This design was run with a modified .lib file in place of the original IHP SG13G2 PDK's. Gate delays, capacitances and power were changed (see the excerpt below), so these are not the results of the original IHP SG13G2. The PDK's .lef, .gds and wire RC files are unchanged.

$ cat src/rtl/core_sequencer_pkg.sv
// Shared types and encodings for the RV32I multi-cycle sequencer.
// Optional feature macro used by core_sequencer: SEQ_PERF_COUNTER_EN.
package core_sequencer_pkg;

    localparam int unsigned XLEN      = 32;
    localparam int unsigned NPC_SRC_W = 2;
    localparam int unsigned CAUSE_W   = 2;
    localparam int unsigned PERF_W    = 64;

    typedef enum logic [2:0] {
        ST_IDLE,
        ST_FETCH,
        ST_DECODE,
        ST_EXEC,
        ST_MEM,
        ST_WB,
        ST_TRAP
    } seq_state_e;

    localparam logic [NPC_SRC_W-1:0] NEXT_PC_SRC_NONE     = 2'd0;
    localparam logic [NPC_SRC_W-1:0] NEXT_PC_SRC_ALWAYS   = 2'd1;
    localparam logic [NPC_SRC_W-1:0] NEXT_PC_SRC_ZERO     = 2'd2;
    localparam logic [NPC_SRC_W-1:0] NEXT_PC_SRC_NOT_ZERO = 2'd3;

    localparam logic [CAUSE_W-1:0] TRAP_CAUSE_NONE         = 2'd0;
    localparam logic [CAUSE_W-1:0] TRAP_CAUSE_MISALIGNED   = 2'd1;
    localparam logic [CAUSE_W-1:0] TRAP_CAUSE_IMEM_TIMEOUT = 2'd2;
    localparam logic [CAUSE_W-1:0] TRAP_CAUSE_DMEM_TIMEOUT = 2'd3;

    // Resolve the decoder's next-PC select against the ALU zero flag.
    function automatic logic branch_taken(input logic [NPC_SRC_W-1:0] src, input logic zero);
        logic taken;
        case (src)
            NEXT_PC_SRC_ALWAYS:   taken = 1'b1;
            NEXT_PC_SRC_ZERO:     taken = zero;
            NEXT_PC_SRC_NOT_ZERO: taken = ~zero;
            default:              taken = 1'b0;
        endcase
        return taken;
    endfunction

endpackage

$ cat src/rtl/core_sequencer_timeout_ctr.sv
// Bus wait-cycle counter: expired_c flags the last allowed wait cycle so an ack
// arriving in that same cycle still completes the access.
module seq_timeout_ctr
    import core_sequencer_pkg::*;
#(
    parameter int unsigned MEM_TIMEOUT = 255
) (
    input  logic clk,
    input  logic rst,
    input  logic clr,
    input  logic en,
    output logic expired_c
);

    localparam int unsigned CNT_W = (MEM_TIMEOUT < 2) ? 1 : $clog2(MEM_TIMEOUT);

    logic [CNT_W-1:0] cnt_q;
    logic [CNT_W-1:0] cnt_d;

    always_comb begin
        cnt_d = cnt_q;
        if (clr) begin
            cnt_d = '0;
        end else if (en) begin
            cnt_d = cnt_q + CNT_W'(1);
        end
    end

    always_ff @(posedge clk) begin
        if (rst) begin
            cnt_q <= '0;
        end else begin
            cnt_q <= cnt_d;
        end
    end

    assign expired_c = (cnt_q == CNT_W'(MEM_TIMEOUT - 1));

endmodule

$ cat src/rtl/core_sequencer.sv
// Multi-cycle control FSM for the single-issue RV32I core: owns PC and instruction latch,
// sequences fetch/decode/exec/mem/wb and traps. Optional perf counters: SEQ_PERF_COUNTER_EN.
module core_sequencer
    import core_sequencer_pkg::*;
#(
    parameter logic [XLEN-1:0] RESET_PC    = 32'h0000_0000,
    parameter int unsigned     MEM_TIMEOUT = 255
) (
    input  logic                 clk,
    input  logic                 rst,
    output logic                 imem_req,
    output logic [XLEN-1:0]      imem_addr,
    input  logic                 imem_ack,
    input  logic [XLEN-1:0]      imem_rdata,
    output logic [XLEN-1:0]      instr,
    output logic [XLEN-1:0]      pc,
    input  logic                 dec_reg_wren,
    input  logic                 dec_ram_wren,
    input  logic                 dec_is_load,
    input  logic [NPC_SRC_W-1:0] dec_next_pc_src,
    input  logic                 alu_zero,
    input  logic [XLEN-1:0]      branch_target,
    output logic                 dmem_req,
    output logic                 dmem_we,
    input  logic                 dmem_ack,
    output logic                 rf_we,
    output logic                 ld_capture,
    output logic                 trap,
`ifdef SEQ_PERF_COUNTER_EN
    output logic [PERF_W-1:0]    cycle_cnt,
    output logic [PERF_W-1:0]    instret_cnt,
`endif
    output logic [CAUSE_W-1:0]   trap_cause
);

    seq_state_e          state_q, state_d;
    logic [XLEN-1:0]     pc_q, pc_d;
    logic [XLEN-1:0]     instr_q, instr_d;
    logic [CAUSE_W-1:0]  cause_q, cause_d;
    logic                tmo_clr, tmo_en, tmo_expired;
    logic                taken, misaligned;

    seq_timeout_ctr #(
        .MEM_TIMEOUT (MEM_TIMEOUT)
    ) u_timeout (
        .clk       (clk),
        .rst       (rst),
        .clr       (tmo_clr),
        .en        (tmo_en),
        .expired_c (tmo_expired)
    );

    always_ff @(posedge clk) begin
        if (rst) begin
            state_q <= ST_IDLE;
            pc_q    <= RESET_PC;
            instr_q <= '0;
            cause_q <= TRAP_CAUSE_NONE;
        end else begin
            state_q <= state_d;
            pc_q    <= pc_d;
            instr_q <= instr_d;
            cause_q <= cause_d;
        end
    end

    always_comb begin
        state_d    = state_q;
        pc_d       = pc_q;
        instr_d    = instr_q;
        cause_d    = cause_q;
        imem_req   = 1'b0;
        dmem_req   = 1'b0;
        dmem_we    = 1'b0;
        rf_we      = 1'b0;
        ld_capture = 1'b0;
        tmo_clr    = 1'b1;
        tmo_en     = 1'b0;
        taken      = branch_taken(dec_next_pc_src, alu_zero);
        misaligned = (branch_target[1:0] != 2'b00);

        case (state_q)
            ST_IDLE: begin
                state_d = ST_FETCH;
            end
            ST_FETCH: begin
                imem_req = 1'b1;
                tmo_clr  = 1'b0;
                if (imem_ack) begin
                    instr_d = imem_rdata;
                    state_d = ST_DECODE;
                end else begin
                    tmo_en = 1'b1;
                    if (tmo_expired) begin
                        cause_d = TRAP_CAUSE_IMEM_TIMEOUT;
                        state_d = ST_TRAP;
                    end
                end
            end
            ST_DECODE: begin
                state_d = ST_EXEC;
            end
            ST_EXEC: begin
                state_d = (dec_is_load || dec_ram_wren) ? ST_MEM : ST_WB;
            end
            ST_MEM: begin
                dmem_req = 1'b1;
                dmem_we  = dec_ram_wren;
                tmo_clr  = 1'b0;
                if (dmem_ack) begin
                    ld_capture = ~dec_ram_wren;
                    state_d    = ST_WB;
                end else begin
                    tmo_en = 1'b1;
                    if (tmo_expired) begin
                        cause_d = TRAP_CAUSE_DMEM_TIMEOUT;
                        state_d = ST_TRAP;
                    end
                end
            end
            ST_WB: begin
                // A taken jump to a non-word target is fatal: no PC or register update.
                if (taken && misaligned) begin
                    cause_d = TRAP_CAUSE_MISALIGNED;
                    state_d = ST_TRAP;
                end else begin
                    rf_we   = dec_reg_wren;
                    pc_d    = taken ? branch_target : (pc_q + XLEN'(4));
                    state_d = ST_FETCH;
                end
            end
            ST_TRAP: begin
                state_d = ST_TRAP;
            end
            default: begin
                state_d = ST_IDLE;
            end
        endcase

        // A reset landing on an ack or writeback cycle must not commit anything.
        if (rst) begin
            rf_we      = 1'b0;
            ld_capture = 1'b0;
        end
    end

    assign imem_addr  = pc_q;
    assign pc         = pc_q;
    assign instr      = instr_q;
    assign trap       = (state_q == ST_TRAP);
    assign trap_cause = cause_q;

`ifdef SEQ_PERF_COUNTER_EN
    logic [PERF_W-1:0] cycle_cnt_q, cycle_cnt_d;
    logic [PERF_W-1:0] instret_cnt_q, instret_cnt_d;

    always_comb begin
        cycle_cnt_d   = cycle_cnt_q + PERF_W'(1);
        instret_cnt_d = instret_cnt_q;
        if (state_q == ST_WB && state_d == ST_FETCH) begin
            instret_cnt_d = instret_cnt_q + PERF_W'(1);
        end
    end

    always_ff @(posedge clk) begin
        if (rst) begin
            cycle_cnt_q   <= '0;
            instret_cnt_q <= '0;
        end else begin
            cycle_cnt_q   <= cycle_cnt_d;
            instret_cnt_q <= instret_cnt_d;
        end
    end

    assign cycle_cnt   = cycle_cnt_q;
    assign instret_cnt = instret_cnt_q;
`endif

endmodule
$ cat config.mk
export PLATFORM = ihp-sg13g2
export DESIGN_NAME = core_sequencer
export DESIGN_NICKNAME = d
export VERILOG_FILES = /design/src/rtl/core_sequencer_pkg.sv /design/src/rtl/core_sequencer_timeout_ctr.sv /design/src/rtl/core_sequencer.sv
export SDC_FILE = /design/constraint.sdc
export NUM_CORES = 1
export LEC_CHECK = 0
export ABC_AREA = 1
export BUFFER_PORTS_ARGS = -buffer_cell sg13g2_buf_2
export CORE_MARGIN = 20
export CORE_UTILIZATION = 46
export CTS_CLUSTER_DIAMETER = 40
export DETAILED_ROUTE_END_ITERATION = 6
export LIB_FILES = /design/modified/sg13g2_stdcell_typ_1p20V_25C.lib
export PLACE_DENSITY_LB_ADDON = 0.2
export SLEW_MARGIN = 20
export SYNTH_ARGS = -nofsm -noshare
export SYNTH_HDL_FRONTEND = slang
export SYNTH_SLANG_ARGS = --single-unit
$ cat constraint.sdc
create_clock -name clk -period 3.25 [get_ports clk]
set_clock_uncertainty 0.15 [all_clocks]
set_input_delay 0.325 -clock clk [delete_from_list [all_inputs] [get_ports clk]]
set_output_delay 0.325 -clock clk [all_outputs]
set_load 0.005 [all_outputs]
$ cat ihp-sg13g2_excerpts/config.mk
# Some lines of ihp-sg13g2/config.mk
# A value set with ?= is a default, which the design's own settings replace.
export DONT_USE_CELLS += \
sg13g2_lgcp_1 \
sg13g2_sighold \
sg13g2_slgcp_1 \
sg13g2_dfrbp_2
export IO_PLACER_V ?= Metal2
export IO_PLACER_H ?= Metal3
export MIN_ROUTING_LAYER    ?= Metal2
export MAX_ROUTING_LAYER    ?= Metal5
$ cat ihp-sg13g2_excerpts/tech.lef
# Some lines of ihp-sg13g2/lef/sg13g2_tech.lef
LAYER Metal2
  TYPE ROUTING ;
  DIRECTION VERTICAL ;
  PITCH 0.48 ;
  WIDTH 0.20 ;
END Metal2
LAYER Metal3
  TYPE ROUTING ;
  DIRECTION HORIZONTAL ;
  PITCH 0.42 ;
  WIDTH 0.20 ;
END Metal3
LAYER Metal4
  TYPE ROUTING ;
  DIRECTION VERTICAL ;
  PITCH 0.48 ;
  WIDTH 0.20 ;
END Metal4
LAYER Metal5
  TYPE ROUTING ;
  DIRECTION HORIZONTAL ;
  PITCH 0.42 ;
  WIDTH 0.20 ;
END Metal5
# Some lines of ihp-sg13g2/lef/sg13g2_stdcell.lef
SITE CoreSite
  CLASS CORE ;
  SIZE 0.48 BY 3.78 ;
END CoreSite
$ cat ihp-sg13g2_excerpts/setRC.tcl
# Some lines of ihp-sg13g2/setRC.tcl
# Resistance in kohm and capacitance in pF, per um of wire. Final timing uses extracted values instead.
set_layer_rc -layer Metal2 -resistance 2.53519E-03 -capacitance 1.69121E-04
set_layer_rc -layer Metal3 -resistance 1.54329E-03 -capacitance 1.82832E-04
set_layer_rc -layer Metal4 -resistance 6.31424E-04 -capacitance 1.66454E-04
set_layer_rc -layer Metal5 -resistance 6.84051E-04 -capacitance 8.57431E-05
set_wire_rc -signal -resistance 2.07259E-03 -capacitance 1.73072E-04
set_wire_rc -clock -resistance 2.48603E-03 -capacitance 1.44812E-04
$ cat ihp-sg13g2_excerpts/modified/cells.lib
/* modified .lib (not the original values) */
/* An excerpt, not the whole library; the values are the modified ones that the flow read. Cells:
   for some kinds of gate, the type with the most instances after synthesis of run 1. Some cells of
   the worst setup path after synthesis of run 1 are included. Some of that path's arcs have their
   delay table, with only the index points near the path's slews and loads. Further tables are
   examples, with their first few index points only. Everything else is left out. */
/* /design/modified/sg13g2_stdcell_typ_1p20V_25C.lib (modified) */
library (sg13g2_stdcell_typ_1p20V_25C) {
  delay_model : table_lookup;
  capacitive_load_unit (1,pf);
  leakage_power_unit : "1pW";
  time_unit : "1ns";
  voltage_unit : "1V";
  nom_voltage : 1.2;
  power_lut_template (POWER_7x7ds1) {
    variable_1 : input_transition_time;
    variable_2 : total_output_net_capacitance;
  }
  lu_table_template (TIMING_DELAY_7x7ds1) {
    variable_1 : input_net_transition;
    variable_2 : total_output_net_capacitance;
  }
  power_lut_template (passive_POWER_7x1ds1) {
    variable_1 : input_transition_time;
  }
  cell (sg13g2_a21oi_1) {
    area : 9.072;
    cell_leakage_power : 90.4368;
    pin (Y) {
      direction : "output";
      function : "!((A1*A2)+B1)";
      max_capacitance : 0.3;
      timing () {
        related_pin : "A1";
        timing_sense : negative_unate;
        timing_type : combinational;
        cell_rise (TIMING_DELAY_7x7ds1) {
          index_1 ("0.0186, 0.0966");
          index_2 ("0.001, 0.0234, 0.039");
          values ( \
            "0.0666125, 0.253758, 0.381605", \
            "0.10316, 0.29985, 0.428299" \
          );
        }
      }
    }
    pin (A1) {
      direction : "input";
      capacitance : 0.00229058;
    }
    pin (A2) {
      direction : "input";
      capacitance : 0.00231761;
    }
    pin (B1) {
      direction : "input";
      capacitance : 0.0021875;
    }
  }
  cell (sg13g2_and2_1) {
    area : 9.072;
    cell_leakage_power : 88.0704;
    pin (X) {
      direction : "output";
      function : "(A*B)";
      max_capacitance : 0.3;
      timing () {
        related_pin : "A";
        timing_sense : positive_unate;
        timing_type : combinational;
        cell_rise (TIMING_DELAY_7x7ds1) {
          index_1 ("0.0186, 0.0966, 0.174");
          index_2 ("0.001, 0.0234");
          values ( \
            "0.0735902, 0.149941", \
            "0.109321, 0.186752", \
            "0.132768, 0.211116" \
          );
        }
      }
    }
    pin (A) {
      direction : "input";
      capacitance : 0.00241543;
    }
    pin (B) {
      direction : "input";
      capacitance : 0.00240931;
    }
  }
  cell (sg13g2_buf_1) {
    area : 7.2576;
    cell_leakage_power : 57.3648;
    pin (X) {
      direction : "output";
      function : "A";
      max_capacitance : 0.3;
      timing () {
        related_pin : "A";
        timing_sense : positive_unate;
        timing_type : combinational;
        cell_rise (TIMING_DELAY_7x7ds1) {
          index_1 ("0.0186, 0.0966, 0.174");
          index_2 ("0.001, 0.0234");
          values ( \
            "0.057653, 0.133765", \
            "0.0962502, 0.173104", \
            "0.120394, 0.198104" \
          );
        }
      }
    }
    pin (A) {
      direction : "input";
      capacitance : 0.00203705;
    }
  }
  cell (sg13g2_dfrbpq_1) {
    area : 48.9888;
    cell_leakage_power : 423.728;
    pin (Q) {
      direction : "output";
      function : "IQ";
      max_capacitance : 0.3;
      timing () {
        related_pin : "CLK";
        timing_sense : non_unate;
        timing_type : rising_edge;
        cell_rise (TIMING_DELAY_7x7ds1) {
          index_1 ("0.0186, 0.0966");
          index_2 ("0.001, 0.0234");
          values ( \
            "0.215711, 0.305747", \
            "0.267559, 0.358389" \
          );
        }
      }
    }
    pin (CLK) {
      direction : "input";
      capacitance : 0.00271429;
      internal_power () {
        rise_power (passive_POWER_7x1ds1) {
          index_1 ("0.0186, 0.0966, 0.174");
          values ( \
            "0.0186691, 0.0180162, 0.0180609" \
          );
        }
      }
    }
    pin (D) {
      direction : "input";
      capacitance : 0.00139123;
    }
    pin (RESET_B) {
      direction : "input";
      capacitance : 0.00498493;
    }
    ff (IQ,IQN) {
      clear : "RESET_B'";
      clocked_on : "CLK";
      next_state : "D";
    }
  }
  cell (sg13g2_inv_1) {
    area : 5.4432;
    cell_leakage_power : 30.8716;
    pin (Y) {
      direction : "output";
      function : "!(A)";
      max_capacitance : 0.3;
      timing () {
        related_pin : "A";
        timing_sense : negative_unate;
        timing_type : combinational;
        cell_rise (TIMING_DELAY_7x7ds1) {
          index_1 ("0.0186, 0.0966, 0.174");
          index_2 ("0.001, 0.0234, 0.039");
          values ( \
            "0.0273511, 0.112913, 0.170422", \
            "0.0529784, 0.169414, 0.229215", \
            "0.0657809, 0.21417, 0.280945" \
          );
        }
      }
      internal_power () {
        related_pin : "A";
        rise_power (POWER_7x7ds1) {
          index_1 ("0.0186, 0.0966");
          index_2 ("0.001, 0.0234");
          values ( \
            "0.00167021, 0.00214778", \
            "0.00166971, 0.00188194" \
          );
        }
      }
    }
    pin (A) {
      direction : "input";
      capacitance : 0.00306817;
    }
  }
  cell (sg13g2_mux2_1) {
    area : 18.144;
    cell_leakage_power : 130.56;
    pin (X) {
      direction : "output";
      function : "(!S*A0)+(S*A1)";
      max_capacitance : 0.3;
      timing () {
        related_pin : "A0";
        timing_sense : positive_unate;
        timing_type : combinational;
        cell_rise (TIMING_DELAY_7x7ds1) {
          index_1 ("0.0186, 0.0966");
          index_2 ("0.001, 0.0234");
          values ( \
            "0.0964255, 0.182619", \
            "0.13977, 0.226369" \
          );
        }
      }
    }
    pin (A0) {
      direction : "input";
      capacitance : 0.00219663;
    }
    pin (A1) {
      direction : "input";
      capacitance : 0.00227884;
    }
    pin (S) {
      direction : "input";
      capacitance : 0.00398974;
    }
  }
  cell (sg13g2_nand2_1) {
    area : 7.2576;
    cell_leakage_power : 62.5591;
    pin (Y) {
      direction : "output";
      function : "!(A*B)";
      max_capacitance : 0.3;
      timing () {
        related_pin : "A";
        timing_sense : negative_unate;
        timing_type : combinational;
        cell_fall (TIMING_DELAY_7x7ds1) {
          index_1 ("0.0966, 0.174");
          index_2 ("0.001, 0.0234, 0.039");
          values ( \
            "0.057695, 0.180503, 0.250893", \
            "0.0716922, 0.219306, 0.294507" \
          );
        }
      }
    }
    pin (A) {
      direction : "input";
      capacitance : 0.00282821;
    }
    pin (B) {
      direction : "input";
      capacitance : 0.00291856;
    }
  }
  cell (sg13g2_nor2_1) {
    area : 7.2576;
    cell_leakage_power : 49.7541;
    pin (Y) {
      direction : "output";
      function : "!(A+B)";
      max_capacitance : 0.3;
    }
    pin (A) {
      direction : "input";
      capacitance : 0.00304068;
    }
    pin (B) {
      direction : "input";
      capacitance : 0.00291906;
    }
  }
  cell (sg13g2_nor2_2) {
    area : 10.8864;
    pin (Y) {
      direction : "output";
      function : "!(A+B)";
      max_capacitance : 0.3;
      timing () {
        related_pin : "B";
        timing_sense : negative_unate;
        timing_type : combinational;
        cell_rise (TIMING_DELAY_7x7ds1) {
          index_1 ("0.0186, 0.0966, 0.174, 0.3294");
          index_2 ("0.001, 0.0234, 0.039");
          values ( \
            "0.0462807, 0.147983, 0.216013", \
            "0.0768615, 0.198531, 0.268088", \
            "0.0925975, 0.240803, 0.316513", \
            "0.114421, 0.305446, 0.397364" \
          );
        }
      }
    }
    pin (A) {
      direction : "input";
      capacitance : 0.00580332;
    }
    pin (B) {
      direction : "input";
      capacitance : 0.00560432;
    }
  }
  cell (sg13g2_o21ai_1) {
    area : 9.072;
    cell_leakage_power : 56.988;
    pin (Y) {
      direction : "output";
      function : "!((A1+A2)*B1)";
      max_capacitance : 0.3;
      timing () {
        related_pin : "A2";
        timing_sense : negative_unate;
        timing_type : combinational;
        cell_fall (TIMING_DELAY_7x7ds1) {
          index_1 ("0.0186, 0.0966");
          index_2 ("0.001, 0.0234");
          values ( \
            "0.0408953, 0.13902", \
            "0.0650682, 0.175491" \
          );
        }
      }
      internal_power () {
        related_pin : "B1";
        rise_power (POWER_7x7ds1) {
          index_1 ("0.0186, 0.0966, 0.174");
          index_2 ("0.001, 0.0234, 0.039");
          values ( \
            "0.00355585, 0.00463416, 0.00461815", \
            "0.00323383, 0.00413858, 0.0042204", \
            "0.00354516, 0.00383485, 0.00412115" \
          );
        }
      }
    }
    pin (A1) {
      direction : "input";
      capacitance : 0.00313554;
    }
    pin (A2) {
      direction : "input";
      capacitance : 0.00310676;
    }
    pin (B1) {
      direction : "input";
      capacitance : 0.00298496;
    }
  }
  cell (sg13g2_or2_2) {
    area : 10.8864;
    cell_leakage_power : 68.9288;
    pin (X) {
      direction : "output";
      function : "(A+B)";
      max_capacitance : 0.6;
      timing () {
        related_pin : "A";
        timing_sense : positive_unate;
        timing_type : combinational;
        cell_rise (TIMING_DELAY_7x7ds1) {
          index_1 ("0.0186, 0.0966");
          index_2 ("0.001, 0.0468");
          values ( \
            "0.0878822, 0.182407", \
            "0.142721, 0.23826" \
          );
        }
      }
    }
    pin (A) {
      direction : "input";
      capacitance : 0.0027017;
    }
    pin (B) {
      direction : "input";
      capacitance : 0.00251199;
    }
  }
  cell (sg13g2_tiehi) {
    area : 7.2576;
    cell_leakage_power : 31.9364;
    pin (L_HI) {
      direction : "output";
      function : "1";
    }
  }
}
# results with the modified .lib
### Cells and area after synthesis of run 1, for the excerpt's cell types

Cells by type
* inv_1: number 137, area of all instances 745.7 µm²
* nand2_1: number 95, area of all instances 689.5 µm²
* o21ai_1: number 85, area of all instances 771.1 µm²
* dfrbpq_1: number 77, area of all instances 3772.1 µm²
* buf_1: number 53, area of all instances 384.7 µm²
* a21oi_1: number 49, area of all instances 444.5 µm²
* nor2_1: number 9, area of all instances 65.3 µm²
* nor2_2: number 7, area of all instances 76.2 µm²
* and2_1: number 3, area of all instances 27.2 µm²
* mux2_1: number 1, area of all instances 18.1 µm²
* or2_2: number 1, area of all instances 10.9 µm²
* tiehi: number 1, area of all instances 7.3 µm²
* other types (14): number 89, area of all instances 899.9 µm²
* all cells: number 607, area of all instances 7912.6 µm²

### Cell delays on the worst setup path before layout of run 1

No wires, ideal clock.

* path kind: reg2reg
* clock arrival at the launching flip-flop: 0.0000 ns

Arc by arc
* dfrbpq_1: arc CLK -> Q, edges rise -> rise, input slew 0.0000 ns, fanout 5, load capacitance 0.0186 pF, cell delay 0.2741 ns
* nand2_2: arc B -> Y, edges rise -> fall, input slew 0.1171 ns, fanout 3, load capacitance 0.0098 pF, cell delay 0.0910 ns
* nor2_2: arc B -> Y, edges fall -> rise, input slew 0.0628 ns, fanout 2, load capacitance 0.0060 pF, cell delay 0.0888 ns
* nand3_1: arc A -> Y, edges rise -> fall, input slew 0.0753 ns, fanout 3, load capacitance 0.0111 pF, cell delay 0.1390 ns
* nor2_2: arc B -> Y, edges fall -> rise, input slew 0.1328 ns, fanout 3, load capacitance 0.0088 pF, cell delay 0.1311 ns
* nand4_1: arc A -> Y, edges rise -> fall, input slew 0.1090 ns, fanout 3, load capacitance 0.0105 pF, cell delay 0.1814 ns
* nor2_2: arc B -> Y, edges fall -> rise, input slew 0.1732 ns, fanout 3, load capacitance 0.0088 pF, cell delay 0.1442 ns
* nand4_1: arc A -> Y, edges rise -> fall, input slew 0.1191 ns, fanout 3, load capacitance 0.0105 pF, cell delay 0.1850 ns
* nor2_2: arc B -> Y, edges fall -> rise, input slew 0.1748 ns, fanout 3, load capacitance 0.0088 pF, cell delay 0.1446 ns
* nand4_1: arc A -> Y, edges rise -> fall, input slew 0.1195 ns, fanout 3, load capacitance 0.0105 pF, cell delay 0.1851 ns
* nor2_2: arc B -> Y, edges fall -> rise, input slew 0.1748 ns, fanout 3, load capacitance 0.0088 pF, cell delay 0.1446 ns
* nand4_1: arc A -> Y, edges rise -> fall, input slew 0.1196 ns, fanout 3, load capacitance 0.0105 pF, cell delay 0.1851 ns
* nor2_2: arc B -> Y, edges fall -> rise, input slew 0.1748 ns, fanout 3, load capacitance 0.0088 pF, cell delay 0.1446 ns
* nand4_1: arc A -> Y, edges rise -> fall, input slew 0.1196 ns, fanout 3, load capacitance 0.0105 pF, cell delay 0.1851 ns
* nor2_2: arc B -> Y, edges fall -> rise, input slew 0.1748 ns, fanout 3, load capacitance 0.0088 pF, cell delay 0.1446 ns
* nand2_1: arc A -> Y, edges rise -> fall, input slew 0.1196 ns, fanout 2, load capacitance 0.0056 pF, cell delay 0.0885 ns
* nand2_1: arc A -> Y, edges fall -> rise, input slew 0.0667 ns, fanout 1, load capacitance 0.0029 pF, cell delay 0.0459 ns
* nand3_1: arc A -> Y, edges rise -> fall, input slew 0.0351 ns, fanout 1, load capacitance 0.0030 pF, cell delay 0.0673 ns
* inv_1: arc A -> Y, edges fall -> rise, input slew 0.0574 ns, fanout 1, load capacitance 0.0033 pF, cell delay 0.0504 ns
* o21ai_1: arc A2 -> Y, edges rise -> fall, input slew 0.0394 ns, fanout 1, load capacitance 0.0030 pF, cell delay 0.0564 ns
* inv_1: arc A -> Y, edges fall -> rise, input slew 0.0454 ns, fanout 1, load capacitance 0.0014 pF, cell delay 0.0378 ns

* data arrival time: 2.7147 ns
* required time: 2.9375 ns
* path slack: 0.2228 ns

# results with the modified .lib
==> summary.txt, run 1 <==
Drt
  – Routed Metal2 length: 10600 µm
  – 1st-iter DRT viols: 306
  – Vias: 4708
  – Drt wl/cell: 22.3 µm
  – Routed WL: 20600 µm
  – Length of routed Metal3 wiring: 8710 µm
  – Routed vias/inst: 5.11
  – Metal4 wire len: 1230 µm
  – Drt pass-1 iters: 4
  – Remaining antenna violation count: 0
  – Remaining DRCs: 0

Layout
  – Final Core Density: 66.0%
  – Most common cell after layout, fill and taps aside: buf_2
  – Reg area: 3780 µm²
  – Layout Nets: 994
  – Cell area after layout: 10800 µm²
  – Layout area overhead: 35.9%
  – Fill cells: 851
  – Most frequent cells in the layout: buf_2, inv_1, nand2_1
  – Diode count: 0
  – Fraction of layout cells with a size suffix above 1: 23.1%
  – Area of the multi-input gates: 2910 µm²

Global routing
  – Total GRT Usage: 8.86%
  – First-pass GRT wire length: 29000 µm
  – GR Util Metal3: 13.6%
  – Largest net degree at the start of global routing: 17
  – Vias in the first global route: 4378
  – Metal2 Track Usage GR: 22.9%
  – Grt Metal4 use: 0.0314%
  – GRT overflow: 0
  – Antenna violations before repair: 0
  – Most used routing layer: Metal2

Worst setup path
  – WP data required: 3.32 ns
  – Crit path largest cell delay: 0.26 ns
  – Kind of cell adding the most delay to the critical path: simple AND/OR/NAND/NOR gates
  – Setup CP Type: flop to flop
  – Worst path arrival time: 3.58 ns
  – CP Launch Type: flop
  – CP bufs+invs: 16
  – CP endpoint kind: flop
  – Most repeated library cell on the critical path: buf_1
  – Critical-path top delay cell: dfrbpq_2
  – Crit-path max FO: 3

Synth
  – Simple logic cell fraction of the synthesized area: 20.8%
  – Cell area after synthesis: 7910 µm²
  – Avg Cell Area, Syn: 13.0 µm²
  – Compound-Gate Fraction of Synth Area: 15.7%
  – Seq/Total Area, Yosys: 47.7%
  – Largest family of logic cells by synthesized area: simple AND/OR/NAND/NOR gates
  – Syn Inst Count: 607
  – Yosys synthesis warning count: 1
  – Library cells used by synthesis: 26
  – Post-synthesis register bit count: 77
  – Post-synthesis mux area share: 0.229%
  – Xor and xnor area share after synthesis: 0%

Power
  – Pleak: 0.235 µW
  – Power Density: 305 nW/µm²
  – Peak supply drop: 6.55 mV

CTS
  – CTS tree: done
  – H-tree Lvls: 4
  – Clock sinks: 77
  – Clock tree buffer depth: 2
  – Clock transition at path regs: 0.04 ns
  – Clock root buffer: buf_4
  – Insertion delay to the later sink of the worst-skew pair: 0.37 ns
  – Cts bufs inserted: 17

Timing
  – Final Hold Fails: 0
  – Max-fanout violation count: 1
  – Worst-margin pin slew: 0.589 ns
  – Tcrit/Tclk final: 108%
  – Final Max Tran Viols: 0
  – RSZ-0062 raised after global routing: true
  – Max-slew headroom: 76.5%
  – Final min period: 3.51 ns
  – Max Freq: 0.285 GHz
  – Final setup violating endpoints: 9
  – Aggregate negative setup slack: -1.54 ns
  – Final WS setup: -0.264 ns

Die
  – # rows: 33
  – DIE AREA: 29300 µm²
  – Die Wd: 171 µm
  – Initial Utilization: 48.6%
  – Core Box Area: 16300 µm²
  – Die height: 171 µm
  – Top Ports: 178
  – N_taps: 0

Worst hold path
  – Min-Delay Path Class: primary input to flop

Placed design
  – Placed Area: 9900 µm²
  – Placer Congestion: 0.564
  – Final HPWL DP: 15700 µm
  – # port buffers: 177

Outcome
  – Status: finished with violations
  – Failing checks: max-fanout violations, negative setup slack

Run
  – Max cap viols: 0
## metrics by stage
step                      power [µW]  setup WS [ns]  instances  hold slack, ns
after floorplan                 2350          0.223        683           0.223
after global placement          2450       -0.00425        844           0.239
after detailed placement        2450         -0.144        844           0.242
after CTS                       3290        -0.0102        870          0.0207
after global routing            3350         -0.498        921          0.0190
final                           3270         -0.264        921          0.0407
## routing by layer
layer	up-vias	share of wire [%]
Metal3	171	42
Metal1	2484	-
Metal4	2	6.0
Metal5	-	0.015
Metal2	2051	52
## final timing paths
kind	to	cells past startpoint	slack, ns	from
worst max-delay path	imem_addr[17]$_SDFFE_PP0P_	28	-0.26	imem_addr[2]$_SDFFE_PP0P_
worst max register to register	imem_addr[17]$_SDFFE_PP0P_	28	-0.26	imem_addr[2]$_SDFFE_PP0P_
worst min-delay path	instr[17]$_SDFFE_PP0P_	3	0.04	imem_rdata[17]
worst min register to register	imem_addr[0]$_SDFFE_PP0P_	2	0.25	imem_addr[0]$_SDFFE_PP0P_
## area by class of cell
type	count	share of cell area, %
inverter	139	7.07
timing repair buffer	275	21.7
tie	77	5.20
clock inverter	3	0.152
sequential	77	35.1
clock buffer	17	3.65
multi-input combinational	333	27.1
## cells by family after synthesis
family,after synthesis
other,1
flip-flops,77
AO/OA/AOI/OAI,136
buffers and inverters,196
multiplexers,1
AND/OR/NAND/NOR,196
## power by group
group	total, µW	switching (µW)	internal, µW
combinational	176	74.8	102
clock	845	251	594
sequential	2250	13.2	2240
## synth_stat cells
cell type	instances	area share, %
a21o_1	1	0.16
a21oi_1	49	5.6
a221oi_1	1	0.18
and2_1	3	0.34
and3_1	1	0.16
buf_1	53	4.9
buf_4	1	0.18
buf_8	3	0.89
dfrbpq_1	77	48
inv_1	137	9.4
inv_2	2	0.18
mux2_1	1	0.23
nand2_1	95	8.7
nand2_2	1	0.14
nand2b_1	15	1.7
nand3_1	38	4.4
nand3b_1	1	0.16
nand4_1	15	2.1
nor2_1	9	0.83
nor2_2	7	0.96
nor2b_1	6	0.69
nor3_1	3	0.34
nor4_1	1	0.14
o21ai_1	85	9.7
or2_2	1	0.14
tiehi	1	0.092
## worst register-to-register path, delay by kind of cell (launching register included)
kind                   cells  stage delay, ns
AOI/OAI and AO/OA          1            0.07
buffers and inverters     16            1.32
DFF                        1            0.26
and+or+nand+nor           11            1.57
## registers in the layout (all words and copies together) (netlist names)
signal,flops
imem_addr,32
instr,32
state_q,3
trap_cause,2
u_timeout.cnt_q,8
## what timing repair did
item | CTS | global route
setup buffers | 5 | 52
resized for setup | 0 | 7
pin swaps | 0 | 11
setup endpoints to repair | 4 | 6
hold buffers | 1 | 0
hold endpoints to repair | 1 | 0
Note: power is estimated with default switching activity, not from simulation.
==> run 2: changes to the inputs <==
--- a/config.mk
+++ b/config.mk
@@ -5,10 +5,9 @@
 export SDC_FILE = /design/constraint.sdc
 export NUM_CORES = 1
 export LEC_CHECK = 0
-export ABC_AREA = 1
 export BUFFER_PORTS_ARGS = -buffer_cell sg13g2_buf_2
 export CORE_MARGIN = 20
-export CORE_UTILIZATION = 46
+export CORE_UTILIZATION = 47
 export CTS_CLUSTER_DIAMETER = 40
 export DETAILED_ROUTE_END_ITERATION = 6
 export LIB_FILES = /design/modified/sg13g2_stdcell_typ_1p20V_25C.lib
# results with the modified .lib
==> summary.txt, run 2 <==
Outcome
  – Status: finished with violations (unchanged)
  – Failing checks: max-fanout violations (was max-fanout violations, negative setup slack)

Timing
  – Final WS setup: 0.761 ns (was -0.264 ns)
  – Final Hold Fails: 0 (unchanged)
  – Tcrit/Tclk final: 76.6% (was 108%)
  – RSZ-0062 raised after global routing: false (was true)
  – Max-fanout violation count: 1 (unchanged)
  – Final setup violating endpoints: 0 (was 9)
  – Final min period: 2.49 ns (was 3.51 ns)
  – Final Max Tran Viols: 0 (unchanged)
  – Max Freq: 0.402 GHz (was 0.285 GHz)
  – Aggregate negative setup slack: 0 ns (was -1.54 ns)
  – Worst-margin pin slew: 0.520 ns (was 0.589 ns)
  – Max-slew headroom: 79.3% (was 76.5%)

Drt
  – 1st-iter DRT viols: 294 (was 306)
  – Remaining antenna violation count: 0 (unchanged)
  – Routed WL: 20000 µm (was 20600 µm)
  – Remaining DRCs: 0 (unchanged)
  – Vias: 4552 (was 4708)
  – Drt pass-1 iters: 5 (was 4)
  – Routed vias/inst: 5.64 (was 5.11)
  – Drt wl/cell: 24.8 µm (was 22.3 µm)

Die
  – N_taps: 0 (unchanged)
  – Die Wd: 172 µm (was 171 µm)
  – Core Box Area: 16900 µm² (was 16300 µm²)
  – Die height: 172 µm (was 171 µm)
  – Top Ports: 178 (unchanged)
  – DIE AREA: 29600 µm² (was 29300 µm²)
  – # rows: 34 (was 33)
  – Initial Utilization: 48.4% (was 48.6%)

Layout
  – Layout area overhead: 29.2% (was 35.9%)
  – Fraction of layout cells with a size suffix above 1: 24.5% (was 23.1%)
  – Layout Nets: 880 (was 994)
  – Diode count: 0 (unchanged)
  – Most common cell after layout, fill and taps aside: buf_2 (unchanged)
  – Most frequent cells in the layout: buf_2, nand2_1, dfrbpq_1, tiehi, a21oi_1 (was buf_2, inv_1, nand2_1)

CTS
  – Clock transition at path regs: 0.04 ns (about the same)
  – CTS tree: done (unchanged)
  – Clock sinks: 77 (unchanged)
  – H-tree Lvls: 4 (unchanged)
  – Clock root buffer: buf_4 (unchanged)
  – Insertion delay to the later sink of the worst-skew pair: 0.38 ns (was 0.37 ns)
  – Clock tree buffer depth: 2 (unchanged)
  – Cts bufs inserted: 17 (unchanged)
  – # resized after CTS: 0 (unchanged)

Global routing
  – First-pass GRT wire length: 30600 µm (was 29000 µm)
  – Total GRT Usage: 9.14% (was 8.86%)
  – GRT overflow: 0 (unchanged)
  – Largest net degree at the start of global routing: 17 (unchanged)
  – Antenna violations before repair: 0 (unchanged)
  – Vias in the first global route: 4534 (was 4378)

Synth
  – Avg Cell Area, Syn: 14.6 µm² (was 13.0 µm²)
  – Largest family of logic cells by synthesized area: simple AND/OR/NAND/NOR gates (unchanged)
  – Most common cell in the netlist: nand2_1 (was inv_1)
  – Xor and xnor area share after synthesis: 2.13% (was 0%)
  – Commonest cells post-synth: nand2_1, dfrbpq_1, buf_1, a21oi_1, nand3_1 (was inv_1, nand2_1, o21ai_1, dfrbpq_1, buf_1)
  – Post-synthesis mux area share: 0% (was 0.229%)
  – Area contributors post-synth: dfrbpq_1, nand2_1, buf_1 (was dfrbpq_1, o21ai_1, inv_1)
  – Compound-Gate Fraction of Synth Area: 13.9% (was 15.7%)
  – Synth area leader: dfrbpq_1 (unchanged)
  – Yosys synthesis warning count: 1 (unchanged)
  – Cell area after synthesis: 8180 µm² (was 7910 µm²)
  – Post-synthesis register bit count: 77 (unchanged)
  – Syn Inst Count: 559 (was 607)
  – Synth top area share: 46.1% (was 47.7%)
  – Simple logic cell fraction of the synthesized area: 28.2% (was 20.8%)
  – Library cells used by synthesis: 32 (was 26)
  – Seq/Total Area, Yosys: 46.1% (was 47.7%)
  – Ys flop type: dfrbpq_1 (unchanged)

Worst setup path
  – Setup CP Type: flop to output port (was flop to flop)
  – Crit-path max FO: 8 (was 3)
  – Worst path arrival time: 2.01 ns (was 3.58 ns)
  – R2R setup slack: 0.95 ns (was -0.26 ns)
  – WP data required: 2.77 ns (was 3.32 ns)
  – CP Launch Type: flop (unchanged)
  – CP endpoint kind: output port (was flop)

Power
  – Power Density: 309 nW/µm² (was 305 nW/µm²)
  – Clock share of power: 25.8% (about the same)
  – Internal: 2920 µW (was 2940 µW)
  – Sw power: 341 µW (was 339 µW)
  – Peak supply drop: 5.66 mV (was 6.55 mV)
  – Sw frac: 10.4% (was 10.3%)
  – Combinational cell fraction of total power: 5.9% (was 5.4%)
  – Pleak: 0.259 µW (was 0.235 µW)
  – Total power: 3260 µW (was 3270 µW)
  – Seq pwr share: 68.3% (was 68.8%)

Placed design
  – Final HPWL DP: 16300 µm (was 15700 µm)
  – # port buffers: 177 (unchanged)
  – Dpl ws: 0.983 ns (was -0.144 ns)
  – Placer Congestion: 0.564 (about the same)

Run
  – Max cap viols: 0 (unchanged)

Worst hold path
  – Min-Delay Path Class: primary input to flop (unchanged)
[run 2: metrics by stage]
stage                     std cells  utilization (%)  cell area (µm²)  hold WS, ns
after CTS                       803             62.1            10500      0.00282
after floorplan                 635                -             8730        0.212
after global placement          777             59.1            10000        0.227
after global routing            807             62.5            10600      0.00220
after detailed placement        777             59.1            10000        0.233
final                           807             62.5            10600       0.0185
[run 2: metal layers]
layer	global-route usage, %	up-vias	wire length, µm
Metal1	-	2402	-
Metal5	0	-	0
Metal2	23.5	2034	10500
Metal4	0	0	580
Metal3	14.1	116	8910
[run 2: worst max-delay path, cell delays in order (launching register included)]
cell and delay (ns):
dfrbpq_1 0.38, nand3b_1 0.23, buf_1 0.23, a21oi_1 0.47, and3_1 0.24, buf_2 0.09
[run 2: area by class of cell]
cell class	instances	area, µm²
clock inverter	3	16.3
sequential	77	3770
inverter	17	92.5
clock buffer	17	392
timing repair buffer	235	2120
tie	77	559
fill	927	6340
multi-input combinational	381	3620
[run 2: final timing paths]
path,to,depth (start not counted),start
max reg2reg,imem_addr[27]$_SDFFE_PP0P_,7,imem_addr[7]$_SDFFE_PP0P_
max,rf_we,5,state_q[0]$_SDFF_PP0_
min reg2reg,imem_addr[1]$_SDFFE_PP0P_,1,imem_addr[1]$_SDFFE_PP0P_
min,instr[31]$_SDFFE_PP0P_,3,imem_rdata[31]
[run 2: power by group through the flow]
stage	registers [µW]	clock network [µW]	logic (µW)
6_report	2230	840	193
5_1_grt	2230	900	212
4_1_cts	2230	855	187
3_5_place_dp	2250	0	180
3_3_place_gp	2250	0	178
2_1_floorplan	2250	0	93.9
[run 2: cells by family (layout without fill, tap and decap cells)]
kind of cell | Yosys count | after routing
buffers and inverters | 100 | 272
other | 1 | 77
XOR/XNOR | 12 | 12
flip-flops | 77 | 77
AND/OR/NAND/NOR | 253 | 253
AO/OA/AOI/OAI | 116 | 116
[run 2: repair_timing]
item,4_1_cts,5_1_grt
hold buffers,6,4
setup buffers,0,0
endpoints found under the hold margin,6,4
==> run 3: changes to the inputs <==
--- a/config.mk
+++ b/config.mk
@@ -7,7 +7,7 @@
 export LEC_CHECK = 0
 export BUFFER_PORTS_ARGS = -buffer_cell sg13g2_buf_2
 export CORE_MARGIN = 20
-export CORE_UTILIZATION = 47
+export CORE_UTILIZATION = 50
 export CTS_CLUSTER_DIAMETER = 40
 export DETAILED_ROUTE_END_ITERATION = 6
 export LIB_FILES = /design/modified/sg13g2_stdcell_typ_1p20V_25C.lib
==> constraint.sdc (replaced) <==
create_clock -name clk -period 2.3 [get_ports clk]
set_clock_uncertainty 0.15 [all_clocks]
set_input_delay 0.23 -clock clk [delete_from_list [all_inputs] [get_ports clk]]
set_output_delay 0.23 -clock clk [all_outputs]
set_load 0.005 [all_outputs]
# results with the modified .lib
==> summary.txt, run 3 (synthesis gave the netlist of run 2 again) <==
Outcome
  – Status: finished with violations (unchanged)
  – Failing checks: max-fanout violations (unchanged)

Die
  – N_taps: 0 (unchanged)
  – Top Ports: 178 (unchanged)
  – Initial Utilization: 51.4% (was 48.4%)
  – Core Box Area: 15900 µm² (was 16900 µm²)
  – Die Wd: 168 µm (was 172 µm)
  – DIE AREA: 28200 µm² (was 29600 µm²)
  – Die height: 168 µm (was 172 µm)
  – # rows: 33 (was 34)

Timing
  – Aggregate negative setup slack: 0 ns (unchanged)
  – Final setup violating endpoints: 0 (unchanged)
  – RSZ-0062 raised after global routing: false (unchanged)
  – Final min period: 2.08 ns
  – Worst-margin pin slew: 0.438 ns (was 0.520 ns)
  – Max-fanout violation count: 1 (unchanged)
  – Final Max Tran Viols: 0 (unchanged)
  – Tcrit/Tclk final: 90.5%
  – Final Hold Fails: 0 (unchanged)
  – Max-slew headroom: 82.5% (was 79.3%)
  – Max Freq: 0.480 GHz

CTS
  – Clock transition at path regs: 0.04 ns (about the same)
  – CTS tree: done (unchanged)
  – Clock tree buffer depth: 2 (unchanged)
  – Clock root buffer: buf_4 (unchanged)
  – H-tree Lvls: 4 (unchanged)
  – Insertion delay to the later sink of the worst-skew pair: 0.38 ns (about the same)
  – Cts bufs inserted: 17 (unchanged)
  – Clock sinks: 77 (unchanged)

Drt
  – Routed WL: 22300 µm (was 20000 µm)
  – 1st-iter DRT viols: 344 (was 294)
  – Length of routed Metal3 wiring: 9380 µm (was 8910 µm)
  – Drt pass-1 iters: 5 (unchanged)
  – Routed Metal2 length: 11800 µm (was 10500 µm)
  – Vias: 4973 (was 4552)
  – Remaining antenna violation count: 0 (unchanged)
  – Drt wl/cell: 25.7 µm (was 24.8 µm)
  – Metal4 wire len: 1130 µm (was 580 µm)
  – Routed vias/inst: 5.74 (was 5.64)
  – Remaining DRCs: 0 (unchanged)

Worst setup path
  – Levels on crit path: 7 (was 5)
  – Worst path arrival time: 2.12 ns (was 2.01 ns)
  – CP bufs+invs: 2 (unchanged)
  – Kind of cell adding the most delay to the critical path: simple AND/OR/NAND/NOR gates (unchanged)
  – CP endpoint kind: flop (was output port)
  – Setup CP Type: flop to flop (was flop to output port)
  – CP Launch Type: flop (unchanged)
  – Crit-path max FO: 8 (unchanged)
  – Crit path largest cell delay: 0.45 ns (was 0.47 ns)
  – CP cell instances: nand4_1, nor4_2, buf_8, buf_2, and4_1, a22oi_1, o21ai_1 (was nand3b_1, buf_1, a21oi_1, and3_1, buf_2)
  – WP data required: 2.34 ns (was 2.77 ns)
  – Reg2reg path depth: 7 (unchanged)
  – Critical-path top delay cell: nor4_2 (was a21oi_1)

Global routing
  – GRT overflow: 0 (unchanged)
  – Largest net degree at the start of global routing: 17 (unchanged)
  – Total GRT Usage: 10.6% (was 9.14%)
  – Vias in the first global route: 4883 (was 4534)
  – First-pass GRT wire length: 34400 µm (was 30600 µm)
  – Antenna violations before repair: 0 (unchanged)

Worst hold path
  – Min-Delay Path Class: primary input to flop (unchanged)
  – Hold path cells: 3 (unchanged)

Placed design
  – Final HPWL DP: 16800 µm (was 16300 µm)
  – Placed instance count: 790 (was 777)
  – # port buffers: 177 (unchanged)
  – Placer Congestion: 0.590 (was 0.564)
  – Placed Area: 10100 µm² (was 10000 µm²)

Power
  – Total power: 4690 µW (was 3260 µW)
  – Pleak: 0.210 µW (was 0.259 µW)
  – Power Density: 410 nW/µm² (was 309 nW/µm²)
  – Peak supply drop: 6.22 mV (was 5.66 mV)

Run
  – Max cap viols: 0 (unchanged)

Layout
  – Fraction of layout cells with a size suffix above 1: 23.8% (was 24.5%)
  – Post-Layout Cell Count: 867 (was 807)
  – Layout area overhead: 40.0% (was 29.2%)
  – Layout Nets: 940 (was 880)
  – Most frequent cells in the layout: buf_2, nand2_1, dfrbpq_1, tiehi, buf_1 (was buf_2, nand2_1, dfrbpq_1, tiehi, a21oi_1)
  – Cell area after layout: 11400 µm² (was 10600 µm²)
  – Most common cell after layout, fill and taps aside: buf_2 (unchanged)
  – Diode count: 0 (unchanged)
-- run 3: cell types whose count changed in the layout (fill, tap and decap cells not counted), sizes merged --
cell	previous run	this run
dlygate4sd3	10	55
buf	242	257
-- run 3: layer usage --
layer	up-vias	share of wire, %	GRT usage [%]
Metal1	2508	-	-
Metal2	2255	53	28.8
Metal3	207	42	15.4
Metal4	3	5.1	0.0485
Metal5	-	0.10	0
-- run 3: where the power goes --
part           total [µW]  switching, µW  internal [µW]
logic                 355            133            222
clock network        1190            346            839
registers            3150           16.0           3130
total                4690            496           4190
-- run 3: final timing paths --
check,slack (ns),to,start
worst max-delay path,0.22,imem_addr[26]$_SDFFE_PP0P_,imem_addr[5]$_SDFFE_PP0P_
worst min-delay path,0.03,imem_addr[7]$_SDFFE_PP0P_,branch_target[7]
worst max register to register,0.22,imem_addr[26]$_SDFFE_PP0P_,imem_addr[5]$_SDFFE_PP0P_
worst min register to register,0.23,imem_addr[1]$_SDFFE_PP0P_,imem_addr[1]$_SDFFE_PP0P_
-- run 3: what timing repair did --
action | CTS | global route
setup endpoints to repair | 1 | 1
hold buffers | 54 | 1
setup buffers | 0 | 2
resized for setup | 1 | 0
hold endpoints to repair | 54 | 1
pin swaps | 0 | 1
-- run 3: final cells by class --
| type | instances | area [µm²] |
|---|---|---|
| multi-input combinational | 381 | 3620 |
| sequential | 77 | 3770 |
| clock buffer | 17 | 392 |
| tie | 77 | 559 |
| inverter | 17 | 92.5 |
| clock inverter | 3 | 16.3 |
| fill | 740 | 4480 |
| timing repair buffer | 295 | 2990 |
-- run 3: per-stage QoR --
step | worst slack [ns] | hold WS [ns] | utilization [%]
detailed placement | 0.191 | 0.219 | 63.5
CTS | 0.125 | 0.00369 | 71.6
floorplan | 0.441 | 0.194 | -
global placement | 0.310 | 0.216 | 63.5
finish | 0.218 | 0.0276 | 71.9
global route | 0.0312 | 0.0179 | 71.9
-- run 3: worst min-delay path: cells and delay by family --
| family | cells | cell delay, ns |
|---|---|---|
| compound gates | 2 | 0.20 |
| buf+inv | 1 | 0.07 |
